<file path="src/rtl/udma_uart_tx_buf.sv">
// Buffered UART transmitter: DEPTH-entry character FIFO feeding a start/data/parity/stop
// serialiser that chains frames back-to-back with no idle gap.
module udma_uart_tx_buf #(
    parameter int unsigned DIV_W = 16,
    parameter int unsigned DEPTH = 4
) (
    input  logic                     clk_i,
    input  logic                     rstn_i,
    input  logic                     cfg_en_i,
    input  logic [DIV_W-1:0]         cfg_div_i,
    input  logic                     cfg_parity_en_i,
    input  logic                     cfg_parity_odd_i,
    input  logic [1:0]               cfg_bits_i,
    input  logic                     cfg_stop_bits_i,
    input  logic                     flush_i,
    input  logic [7:0]               tx_data_i,
    input  logic                     tx_valid_i,
    output logic                     tx_ready_o,
    output logic                     tx_o,
    output logic                     busy_o,
    output logic                     tx_done_o,
    output logic [$clog2(DEPTH):0]   fifo_level_o
);

    localparam int unsigned AW = $clog2(DEPTH);
    localparam logic [AW:0] FULL_LVL = (AW+1)'(DEPTH);

    typedef enum logic [2:0] {
        ST_IDLE,
        ST_START,
        ST_DATA,
        ST_PARITY,
        ST_STOP
    } state_e;

    state_e            state_q, state_d;
    logic [7:0]        mem_q [DEPTH];
    logic [AW-1:0]     wptr_q, wptr_d, rptr_q, rptr_d;
    logic [AW:0]       level_q, level_d;
    logic [DIV_W-1:0]  cnt_q, cnt_d, div_q, div_d;
    logic [2:0]        bitc_q, bitc_d;
    logic              stop_q, stop_d;
    logic [7:0]        shift_q, shift_d;
    logic              par_q, par_d;
    logic [1:0]        bits_q, bits_d;
    logic              paren_q, paren_d;
    logic              stop2_q, stop2_d;
    logic              tx_q, tx_d;
    logic              done_q, done_d;

    logic              push, pop, launch, full, empty;
    logic [7:0]        head;
    logic [7:0]        char_mask;
    logic [2:0]        last_bit;

    assign head      = mem_q[rptr_q];
    assign char_mask = 8'hFF >> (2'd3 - cfg_bits_i);
    assign last_bit  = {1'b0, bits_q} + 3'd4;
    assign push      = tx_valid_i && tx_ready_o;
    assign pop       = launch;

    always_ff @(posedge clk_i) begin
        if (push) begin
            mem_q[wptr_q] <= tx_data_i;
        end
    end

    always_ff @(posedge clk_i or negedge rstn_i) begin
        if (!rstn_i) begin
            state_q <= ST_IDLE;
            wptr_q  <= '0;
            rptr_q  <= '0;
            level_q <= '0;
            cnt_q   <= '0;
            div_q   <= '0;
            bitc_q  <= '0;
            stop_q  <= 1'b0;
            shift_q <= '0;
            par_q   <= 1'b0;
            bits_q  <= '0;
            paren_q <= 1'b0;
            stop2_q <= 1'b0;
            tx_q    <= 1'b1;
            done_q  <= 1'b0;
        end else begin
            state_q <= state_d;
            wptr_q  <= wptr_d;
            rptr_q  <= rptr_d;
            level_q <= level_d;
            cnt_q   <= cnt_d;
            div_q   <= div_d;
            bitc_q  <= bitc_d;
            stop_q  <= stop_d;
            shift_q <= shift_d;
            par_q   <= par_d;
            bits_q  <= bits_d;
            paren_q <= paren_d;
            stop2_q <= stop2_d;
            tx_q    <= tx_d;
            done_q  <= done_d;
        end
    end

    // A pop on the same edge as a flush still launches the head; only the rest is dropped.
    always_comb begin : fifo_next
        wptr_d  = wptr_q;
        rptr_d  = rptr_q;
        level_d = level_q;
        if (push) wptr_d = wptr_q + AW'(1);
        if (pop)  rptr_d = rptr_q + AW'(1);
        if (flush_i) begin
            rptr_d  = wptr_q;
            level_d = '0;
        end else begin
            case ({push, pop})
                2'b10:   level_d = level_q + (AW+1)'(1);
                2'b01:   level_d = level_q - (AW+1)'(1);
                default: level_d = level_q;
            endcase
        end
    end

    always_comb begin : next_state
        state_d = state_q;
        cnt_d   = cnt_q;
        div_d   = div_q;
        bitc_d  = bitc_q;
        stop_d  = stop_q;
        shift_d = shift_q;
        par_d   = par_q;
        bits_d  = bits_q;
        paren_d = paren_q;
        stop2_d = stop2_q;
        tx_d    = tx_q;
        done_d  = 1'b0;
        launch  = 1'b0;
        case (state_q)
            ST_IDLE: begin
                tx_d = 1'b1;
                if (cfg_en_i && !empty) launch = 1'b1;
            end
            ST_START: begin
                if (cnt_q == '0) begin
                    state_d = ST_DATA;
                    tx_d    = shift_q[0];
                    cnt_d   = div_q;
                    bitc_d  = '0;
                end else begin
                    cnt_d = cnt_q - DIV_W'(1);
                end
            end
            ST_DATA: begin
                if (cnt_q == '0) begin
                    cnt_d = div_q;
                    if (bitc_q == last_bit) begin
                        state_d = paren_q ? ST_PARITY : ST_STOP;
                        tx_d    = paren_q ? par_q : 1'b1;
                        stop_d  = 1'b0;
                    end else begin
                        bitc_d  = bitc_q + 3'd1;
                        shift_d = shift_q >> 1;
                        tx_d    = shift_q[1];
                    end
                end else begin
                    cnt_d = cnt_q - DIV_W'(1);
                end
            end
            ST_PARITY: begin
                if (cnt_q == '0) begin
                    state_d = ST_STOP;
                    tx_d    = 1'b1;
                    cnt_d   = div_q;
                    stop_d  = 1'b0;
                end else begin
                    cnt_d = cnt_q - DIV_W'(1);
                end
            end
            ST_STOP: begin
                if (cnt_q == '0) begin
                    if (stop2_q && !stop_q) begin
                        stop_d = 1'b1;
                        cnt_d  = div_q;
                    end else begin
                        done_d = 1'b1;
                        if (cfg_en_i && !empty) begin
                            launch = 1'b1;
                        end else begin
                            state_d = ST_IDLE;
                            tx_d    = 1'b1;
                        end
                    end
                end else begin
                    cnt_d = cnt_q - DIV_W'(1);
                end
            end
            default: begin
                state_d = ST_IDLE;
                tx_d    = 1'b1;
            end
        endcase
        // Frame configuration is captured only here so mid-frame changes apply to the next character.
        if (launch) begin
            state_d = ST_START;
            tx_d    = 1'b0;
            cnt_d   = cfg_div_i;
            div_d   = cfg_div_i;
            bits_d  = cfg_bits_i;
            paren_d = cfg_parity_en_i;
            stop2_d = cfg_stop_bits_i;
            shift_d = head;
            par_d   = (^(head & char_mask)) ^ cfg_parity_odd_i;
            bitc_d  = '0;
            stop_d  = 1'b0;
        end
    end

    always_comb begin : outputs
        full         = (level_q == FULL_LVL);
        empty        = (level_q == '0);
        tx_ready_o   = !full && !flush_i;
        busy_o       = (state_q != ST_IDLE) || !empty;
        tx_o         = tx_q;
        tx_done_o    = done_q;
        fifo_level_o = level_q;
    end

endmodule
</file>
<file path="config.mk">
export PLATFORM = asap7
export DESIGN_NAME = udma_uart_tx_buf
export DESIGN_NICKNAME = d
export VERILOG_FILES = /design/src/rtl/udma_uart_tx_buf.sv
export SDC_FILE = /design/constraint.sdc
export NUM_CORES = 1
export LEC_CHECK = 0
export ABC_AREA = 1
export ABC_CLOCK_PERIOD_IN_PS = 239
export BUFFER_PORTS_ARGS = -buffer_cell BUFx2_ASAP7_75t_R
export CAP_MARGIN = 10
export CORE_ASPECT_RATIO = 0.75
export CORE_MARGIN = 1
export CORE_UTILIZATION = 55
export CORNER = BC
export DETAILED_ROUTE_END_ITERATION = 7
export GPL_ROUTABILITY_DRIVEN = 1
export PLACE_DENSITY = 0.85
export RECOVER_POWER = 50
export SETUP_SLACK_MARGIN = 10.0
export SYNTH_ARGS = -nofsm -noshare
export SYNTH_HDL_FRONTEND = slang
export SYNTH_SLANG_ARGS = --single-unit
</file>
<file path="constraint.sdc">
# times in ps, capacitances in fF
create_clock -name clk_i -period 239 [get_ports clk_i]
set_input_delay 47.8 -clock clk_i [delete_from_list [all_inputs] [get_ports clk_i]]
set_output_delay 47.8 -clock clk_i [all_outputs]
set_load 10 [all_outputs]
</file>
Word level (Yosys, flattened, before mapping):

Memory sizes are Yosys's and may differ from the RTL's.
Cells that the tools add are included.

* bits in registers: 61
* memories kept: 1
* output and inout bits: 7
* word-level logic and storage cells: 129
* input port bits: 34
* memory bits (writable): 32

Memory list
* mem_q: depth 4, width 8, read ports 1, clocked after memory_dff 0, write ports 1, line 37 `logic [7:0] mem_q [DEPTH];`

* shifts and indexed selects: 1
* muxes and demuxes: 54
* $add $sub $neg: 8
* bitwise operators: 2
* reductions and logical operators: 28
* eq/ne operators: 20

Operator list (number)
* 16-bit two-way mux: 4
* 3-bit two-way mux: 14
* 8-bit two-way mux: 4
* 16-bit one-hot mux with 2 select lines: 1
* 3-bit inequality test, second input constant: 9
* 1-bit two-way mux: 23
* 16-bit logical NOT: 1
* 16-bit by 1-bit subtractor with 16-bit output, second input constant: 1
* 3-bit one-hot mux with 5 select lines: 1
* 3-bit one-hot mux with 2 select lines: 2
* 6-bit AND reduction: 2
* 3-bit nonzero test: 4
* 8-bit AND: 1
* 8-bit AND reduction: 1
* 8-bit parity: 1
* 8-bit by 2-bit right shift with 8-bit output, first input constant: 1
* 3-bit by 1-bit adder with 3-bit output, second input constant: 2
* 3-bit by 2-bit == test with 1-bit output, second input constant: 2
* 3-bit == test, second input constant: 2
* 3-bit logical NOT: 2
* 2-bit nonzero test: 3
* 2-bit by 1-bit adder with 2-bit output, second input constant: 2
* 1-bit logical AND: 4
* 1-bit logical NOT: 4
* other kinds (20): 22

Logic depth before layout (Yosys ltp):

Gate-level depths: netlist of the first run.

* depth after elaboration: 10
* mapped depth: 12
* mapped depth without buffers: 12

Worst setup path before layout of the first run:

Ideal clock, no wire load.

* path kind: register to register
* start point: register level_q[2], in the netlist fifo_level_o[2]
* end point: memory mem_q[3][5]
* cell stages (with the launch flop): 11
* required time: 223.8 ps
* slack: -35.7 ps
* library setup time: 15.2 ps
* clock period less this slack: 274.7 ps
* buffers on the path: 1
* arrival: 259.5 ps
* path through: DFFASRHQNx1 > INVx1 > AO21x1 > INVx2 > NAND2x1 > INVx2 > NAND2x1 > NOR2x1 > BUFx3 > NOR2x1 > AO21x1

* longest elaborated chain between the ends: 6

Ends and longest elaborated chain
* start, declared: line 39 `logic [AW:0] level_q, level_d;`
* start signal, assigned: line 89 `level_q <= level_d;`
* 3-bit == test: line 218 `full = (level_q == FULL_LVL);`
* 1-bit logical NOT: line 220 `tx_ready_o = !full && !flush_i;`
* 1-bit logical AND: line 220
* via tx_ready_o: line 18 `output logic tx_ready_o,`
* 1-bit logical AND: line 59 `assign push = tx_valid_i && tx_ready_o;`
* 1-bit two-way mux: line 63 `if (push) begin`
* 1-bit two-way mux (implied by the code): line 64 `mem_q[wptr_q] <= tx_data_i;`
* end, declared: line 37

The timed path passes the listed nets, and every way through them passes these cells.

Worst setup path after layout of the first run:

* start point: register cnt_q[8]
* end point: register cnt_q[3]

* longest elaborated chain between the ends: 5
* elaborated cells between the ends (all ways): 10
* those cells by class: eq/ne: 1; mux: 6; reduce/logical: 3

Ends and longest elaborated chain
* start, declared: line 40 `logic [DIV_W-1:0] cnt_q, cnt_d, div_q, div_d;`
* start signal, assigned: line 90 `cnt_q <= cnt_d;`
* 16-bit logical NOT (*)
* 1-bit two-way mux: line 179 `if (cnt_q == '0) begin`
* 1-bit one-hot mux with 2 select lines: line 137 `case (state_q)`
* 4-bit inequality test (no source line) or 3-bit nonzero test (tied branches)
* 2-bit AND reduction (no source line)

Mark *: on every way between the ends. The rest lies on a longest branch, timed or not.
A chain may end at the register's enable or synchronous reset.

==> flow_metrics.env, run 1 <==
export IMPL_antenna_left=0
export IMPL_layout_cells_non_filler=844
export IMPL_worstPathArrival_ps=275
export IMPL_yosys_register_bits=93
export IMPL_post_route_util_pct=72.0
export IMPL_cts_root_buf="BUFx4"
export IMPL_syn_area_um2=77.7
export IMPL_drv_cap=0
export IMPL_cts_tree="done"
export IMPL_rows=37
export IMPL_yosys_warnings=1
export IMPL_io_buffers=40
export IMPL_skew_ps=4.36
export IMPL_cp_slowest_cell="DFFASRHQNx1"
export IMPL_end_kind="flip-flop"
export IMPL_antenna_cells=0
export IMPL_synthTopCellsByArea="DFFASRHQNx1, DFFHQNx1, NOR2x1"
export IMPL_die_w_um=15.7
export IMPL_wl_per_cell_um=1.89
export IMPL_cts_sinks=93
export IMPL_nNetsFinal=799
export IMPL_rsz0062_at_grt="yes"
export IMPL_route_m4_wl_um=196
export IMPL_async_flop_share_pct=65.6
export IMPL_crit_chain="NAND2x1 > NOR2x1 > NAND2x1 > NOR2x2 > NAND2x1 > AOI21x1 > BUFx3 > OR2x2 > AO21x1 > AOI22x1"
export IMPL_yosys_cell_types_count=34
export IMPL_h_tree_depth=3
export IMPL_max_stage_delay_ps=47
export IMPL_critPathKind="flip-flop to flip-flop"
export IMPL_die_height_um=12.3
export IMPL_ys_seq_area_share_pct=41.8
export IMPL_io_pins=41
export IMPL_power_leakage_nw=55.2
export IMPL_grt_pass1_wl_mm=2.55
export IMPL_crit_top_cell="NAND2x1"
export IMPL_drcViolationCount=0
export IMPL_hold_path_class="input port to async pin"
export IMPL_postLayoutSetupSlackWorst_ps=1.57
export IMPL_wirelength_mm=1.60
export IMPL_yosysMostFrequentCell="NOR2x1"
export IMPL_clk_path_buf_depth=2
export IMPL_slew_headroom_pct=56.1
export IMPL_multi_input_area_um2=42.5
export IMPL_regArea_um2=32.5
export IMPL_dp_cells=786
export IMPL_synth_avg_cell_area_um2=0.134
export IMPL_path_delay_family="simple AND/OR/NAND/NOR gates"
export IMPL_grt_pass1_vias=5304
export IMPL_ir_worst_vdd_mv=13.8
export IMPL_routabilityCongestion=0.573
export IMPL_grt_overflow=0
export IMPL_timing_final_setup_violations=0
export IMPL_track_usage_pct=10.2
export IMPL_worstPathMaxFanout=7
export IMPL_grt_max_degree=40
export IMPL_final_fill_count=570
export IMPL_yosysTopAreaCellShare_pct=29.8
export IMPL_finalCritPeriodShare_pct=99.3
export IMPL_vias=5771
export IMPL_synth_largest_area_cell="DFFASRHQNx1"
export IMPL_fmax_mhz=4210
export IMPL_wl_m2_um=585
export IMPL_finalPower_mw=4.48
export IMPL_path_clk_slew_ps=23
export IMPL_cts_buffers=9
export IMPL_netlist_instances=582
export IMPL_power_density_nw_per_um2=45600
export IMPL_drt_iter0_markers=116
export IMPL_place_ws_ps=-4.89
export IMPL_clkLatencyLatePin_ps=51
export IMPL_core_area_um2=136
export IMPL_viasPerCell=6.84
export IMPL_status="complete, no violations"
export IMPL_dp_hpwl_mm=1.09
export IMPL_tightest_slew_ps=140
export IMPL_fin_crit_ps=237
export IMPL_cp_start_kind="flip-flop"
export IMPL_route_m3_wl_um=777
export IMPL_synth_common_cells="NOR2x1, AO21x1, DFFASRHQNx1"
export IMPL_area_growth_pct=26.4
export IMPL_start_util_pct=56.9
export IMPL_top_layer="M5"
export IMPL_timing_hold_violations_final=0
export IMPL_layout_drive_gt1_share_pct=34.4
export IMPL_final_max_slew_viol_count=0
export IMPL_die_area_um2=193
export IMPL_critPathRequiredTime_ps=277
export IMPL_dr_pass1_iters=4
export IMPL_synthFlopType="DFFASRHQNx1"
export IMPL_path_buf_inv=1
## cells by family after synthesis
logic type | Yosys count | share of synthesized area, %
compound gates | 190 | 25.6
simple gates | 198 | 23.6
other cells | 1 | 0.0563
xor+xnor | 14 | 2.89
buf+inv | 86 | 6.13
flops | 93 | 41.8
## stage by stage
step	instance area [µm²]	hold slack (ps)	setup TNS, ps
after floorplan	82.0	22.0	-117
after global placement	89.7	36.3	-0.877
after detailed placement	89.7	36.8	-18.6
after CTS	95.2	4.70	0
after global routing	98.2	1.80	-52.5
final	98.2	2.62	0
## worst paths after layout
check,start,to,slack (ps),cells after the start
worst min register to register,shift_q[7],shift_q[7],37,1
min in group clk_i,cfg_div_i[12],div_q[12],7,3
max in group asynchronous,rstn_i,div_q[7],138,2
worst max-delay path,cnt_q[8],cnt_q[3],2,10
worst min-delay path,rstn_i,fifo_level_o[1],3,1
worst max register to register,cnt_q[8],cnt_q[3],2,10
## report_power, final
part           internal (mW)  leakage, nW  total (mW)  switching [mW]
clock                  0.172         1.74       0.415           0.243
combinational           1.40         41.5        2.81            1.40
sequential              1.02         11.9        1.26           0.238
total                   2.60         55.2        4.48            1.88
## flip-flops by register name, summed over array words and instances (netlist names), 2 cells and up
name,cells
shift_q,8
bits_q,2
bitc_q,3
div_q,16
state_q,3
fifo_level_o,3
cnt_q,16
wptr_q,2
rptr_q,2
mem_q,32
## cell type report
type | instances | share of cell area (%)
Clock buffer | 10 | 1.38
Tie cell | 61 | 2.72
Inverter | 62 | 2.97
Sequential cell | 93 | 33.0
Clock inverter | 6 | 1.34
Multi-Input combinational cell | 402 | 43.3
Timing Repair Buffer | 136 | 13.0
Tap cell | 74 | 2.20
## repair_timing
action | 4_1_cts | 5_1_grt
hold buffers | 0 | 0
pin swaps | 22 | 29
setup buffers | 26 | 14
resized for setup | 10 | 34
setup endpoints to repair | 27 | 44
gates cloned | 1 | 2
## layer usage
layer  up-vias  global-route usage [%]
M2        3154                    24.7
M5           0                    2.28
M1        2211                       -
M7           -                       0
M6           0                       0
M3         368                    19.7
M4          38                    3.11
## cell usage in the layout, fill, tap and decap left out, types with 9 or more instances in the layout
master	n
AO21x1	92
NOR2x1	74
BUFx3	73
DFFASRHQNx1	61
TIEHIx1	61
INVx1	54
OAI21x1	40
BUFx2	40
NAND2x1	39
DFFHQNx1	32
NOR2x2	23
AND2x2	21
OA21x2	20
BUFx6f	19
NAND2x2	12
AOI21x1	12
BUFx4	10
XOR2x2	9
No activity file was read; power rests on OpenSTA's default activity.
==> run 2: changes to the inputs <==
- PLACE_DENSITY: 0.85 -> 0.74
==> run 2 against run 1 <==
Compared with the run above: clock skew is 0.74 ps lower; sequential power hardly changed; wire length is 4.4% lower; fmax is 2.0% higher; cell count is 0.95% lower; clock-buffer cell count is 3 higher; largest cell class unchanged; worst hold slack better by 5.8 ps; critical path depth is 1 higher; via count is 1.9% lower; sequential share of layout area is 0.25 points higher; die area stayed put; worst setup slack better by 4.6 ps.
==> flow_metrics.env, run 2 (synthesis results as in run 1) <==
export IMPL_layout_drive_gt1_share_pct=33.3
export IMPL_timing_hold_violations_final=0
export IMPL_nNetsFinal=791
export IMPL_grt_pass1_wl_mm=2.49
export IMPL_drt_iter0_markers=70
export IMPL_track_usage_pct=9.92
export IMPL_top_regs="mem_q x32, cnt_q x16, div_q x16"
export IMPL_final_common_cell="AO21x1"
export IMPL_dp_cells=785
export IMPL_final_max_slew_viol_count=0
export IMPL_crit_top_cell="NAND2x2"
export IMPL_critPathKind="flip-flop to flip-flop"
export IMPL_power_internal_mw=2.62
export IMPL_worstPathArrival_ps=279
export IMPL_p_sw_mw=1.80
export IMPL_worstPathMaxFanout=7
export IMPL_cts_tree="done"
export IMPL_area_growth_pct=25.4
export IMPL_cp_start_kind="flip-flop"
export IMPL_final_fill_count=720
export IMPL_io_pins=41
export IMPL_ir_worst_vdd_mv=12.9
export IMPL_rows=37
export IMPL_cp_slowest_cell="DFFASRHQNx1"
export IMPL_cts_buffers=9
export IMPL_crit_chain="NAND2x2 > NOR2x2 > NAND2x2 > NOR3x1 > OAI21x1 > BUFx6f > NAND2x2 > OAI21x1 > INVx1 > NAND3x1 > NAND2x1"
export IMPL_finalCritPeriodShare_pct=97.4
export IMPL_layout_cells_non_filler=836
export IMPL_path_buf_inv=2
export IMPL_post_route_util_pct=71.4
export IMPL_power_density_nw_per_um2=45400
export IMPL_max_stage_delay_ps=51
export IMPL_rsz0062_at_grt="yes"
export IMPL_drcViolationCount=0
export IMPL_drv_cap=0
export IMPL_cts_root_buf="BUFx4"
export IMPL_dp_hpwl_mm=1.10
export IMPL_die_area_um2=193
export IMPL_timing_final_setup_violations=0
export IMPL_cts_sinks=93
export IMPL_io_buffers=40
export IMPL_switching_share_pct=40.8
export IMPL_start_util_pct=56.9
export IMPL_fin_crit_ps=233
export IMPL_wirelength_mm=1.53
export IMPL_antenna_cells=0
export IMPL_power_leakage_nw=55.3
export IMPL_die_height_um=12.3
export IMPL_grt_overflow=0
export IMPL_tightest_slew_ps=164
export IMPL_grt_pass1_vias=5295
export IMPL_die_w_um=15.7
export IMPL_comb_power_share_pct=60.6
export IMPL_skew_ps=3.61
export IMPL_wl_per_cell_um=1.83
export IMPL_clkLatencyLatePin_ps=50
export IMPL_critPathRequiredTime_ps=285
export IMPL_fmax_mhz=4290
export IMPL_largest_reg_flops=32
export IMPL_vias=5660
export IMPL_largest_register="mem_q"
export IMPL_slew_headroom_pct=48.8
export IMPL_power_frac_seq_pct=28.1
export IMPL_h_tree_depth=3
export IMPL_hold_path_class="input port to flip-flop"
export IMPL_clockPowerShare_pct=11.3
export IMPL_clk_path_buf_depth=2
export IMPL_antenna_left=0
export IMPL_status="complete, no violations"
export IMPL_routabilityCongestion=0.596
export IMPL_end_kind="flip-flop"
export IMPL_path_clk_slew_ps=22
export IMPL_grt_max_degree=48
export IMPL_mostFrequentLayoutCells="AO21x1, NOR2x1, DFFASRHQNx1, TIEHIx1, BUFx3"
export IMPL_path_delay_family="simple AND/OR/NAND/NOR gates"
export IMPL_viasPerCell=6.77
export IMPL_core_area_um2=136
export IMPL_dr_pass1_iters=4
[run 2: through the flow]
| stage | setup WS, ps | area (µm²) | hold WS [ps] | TNS (ps) | total power, mW |
|---|---|---|---|---|---|
| after global routing | -4.16 | 97.5 | 5.17 | -15.7 | 4.57 |
| final | 6.17 | 97.5 | 8.46 | 0 | 4.43 |
| after CTS | 4.23 | 95.5 | 0.895 | 0 | 4.31 |
| after global placement | -4.17 | 89.6 | 36.0 | -13.1 | 3.64 |
| after floorplan | -14.9 | 82.0 | 22.0 | -117 | 3.32 |
| after detailed placement | -9.62 | 89.6 | 36.8 | -68.9 | 3.67 |
[run 2: tightest hold or removal path, stage by stage]
cell and delay, ps:
BUFx2 10, INVx1 8, OAI21x1 6
[run 2: area by class of cell]
cell class | count | area (µm²) | area share, %
clock buffers | 13 | 2.35 | 2.41
clock inverters | 3 | 0.510 | 0.523
tie cells | 61 | 2.67 | 2.74
multi-input cells | 403 | 42.4 | 43.5
repair buffers | 127 | 12.0 | 12.3
inverters | 62 | 2.97 | 3.05
well taps | 74 | 2.16 | 2.21
flip-flops and latches | 93 | 32.5 | 33.3
[run 2: final timing paths]
check,startpoint,endpoint,slack [ps],depth (start not counted)
max,state_q[0],tx_o,6,11
min,cfg_div_i[3],div_q[3],8,3
max reg2reg,state_q[0],tx_o,6,11
min reg2reg,shift_q[7],shift_q[7],37,1
max in group asynchronous,rstn_i,div_q[6],126,3
min in group asynchronous,rstn_i,fifo_level_o[2],12,2
[run 2: repair_timing]
action                     4_1_cts  5_1_grt
setup buffers                   21       11
hold endpoints to repair         0        7
hold buffers                     0        1
pin swaps                       25       31
gates resized for setup         20       25
cloned                           3        0
setup endpoints to repair       37       43
[run 2: layer usage]
layer  GRT usage, %  routed length [µm]  share of wire, %  vias to the layer above
M1                -                   -                 -                     2198
M6                0                   0                 0                        0
M5             1.83                  31               2.0                        0
M4             2.83                 161                11                       27
M3             18.8                 721                47                      329
M2             25.2                 614                40                     3106
M7                0                   0                 0                        -
[run 2: power by group through the flow]
stage          clock (mW)  combinational (mW)  sequential, mW
2_1_floorplan           0                2.05            1.27
3_3_place_gp            0                2.38            1.26
3_5_place_dp            0                2.40            1.26
4_1_cts             0.501                2.57            1.24
5_1_grt             0.519                2.79            1.26
6_report            0.500                2.68            1.24
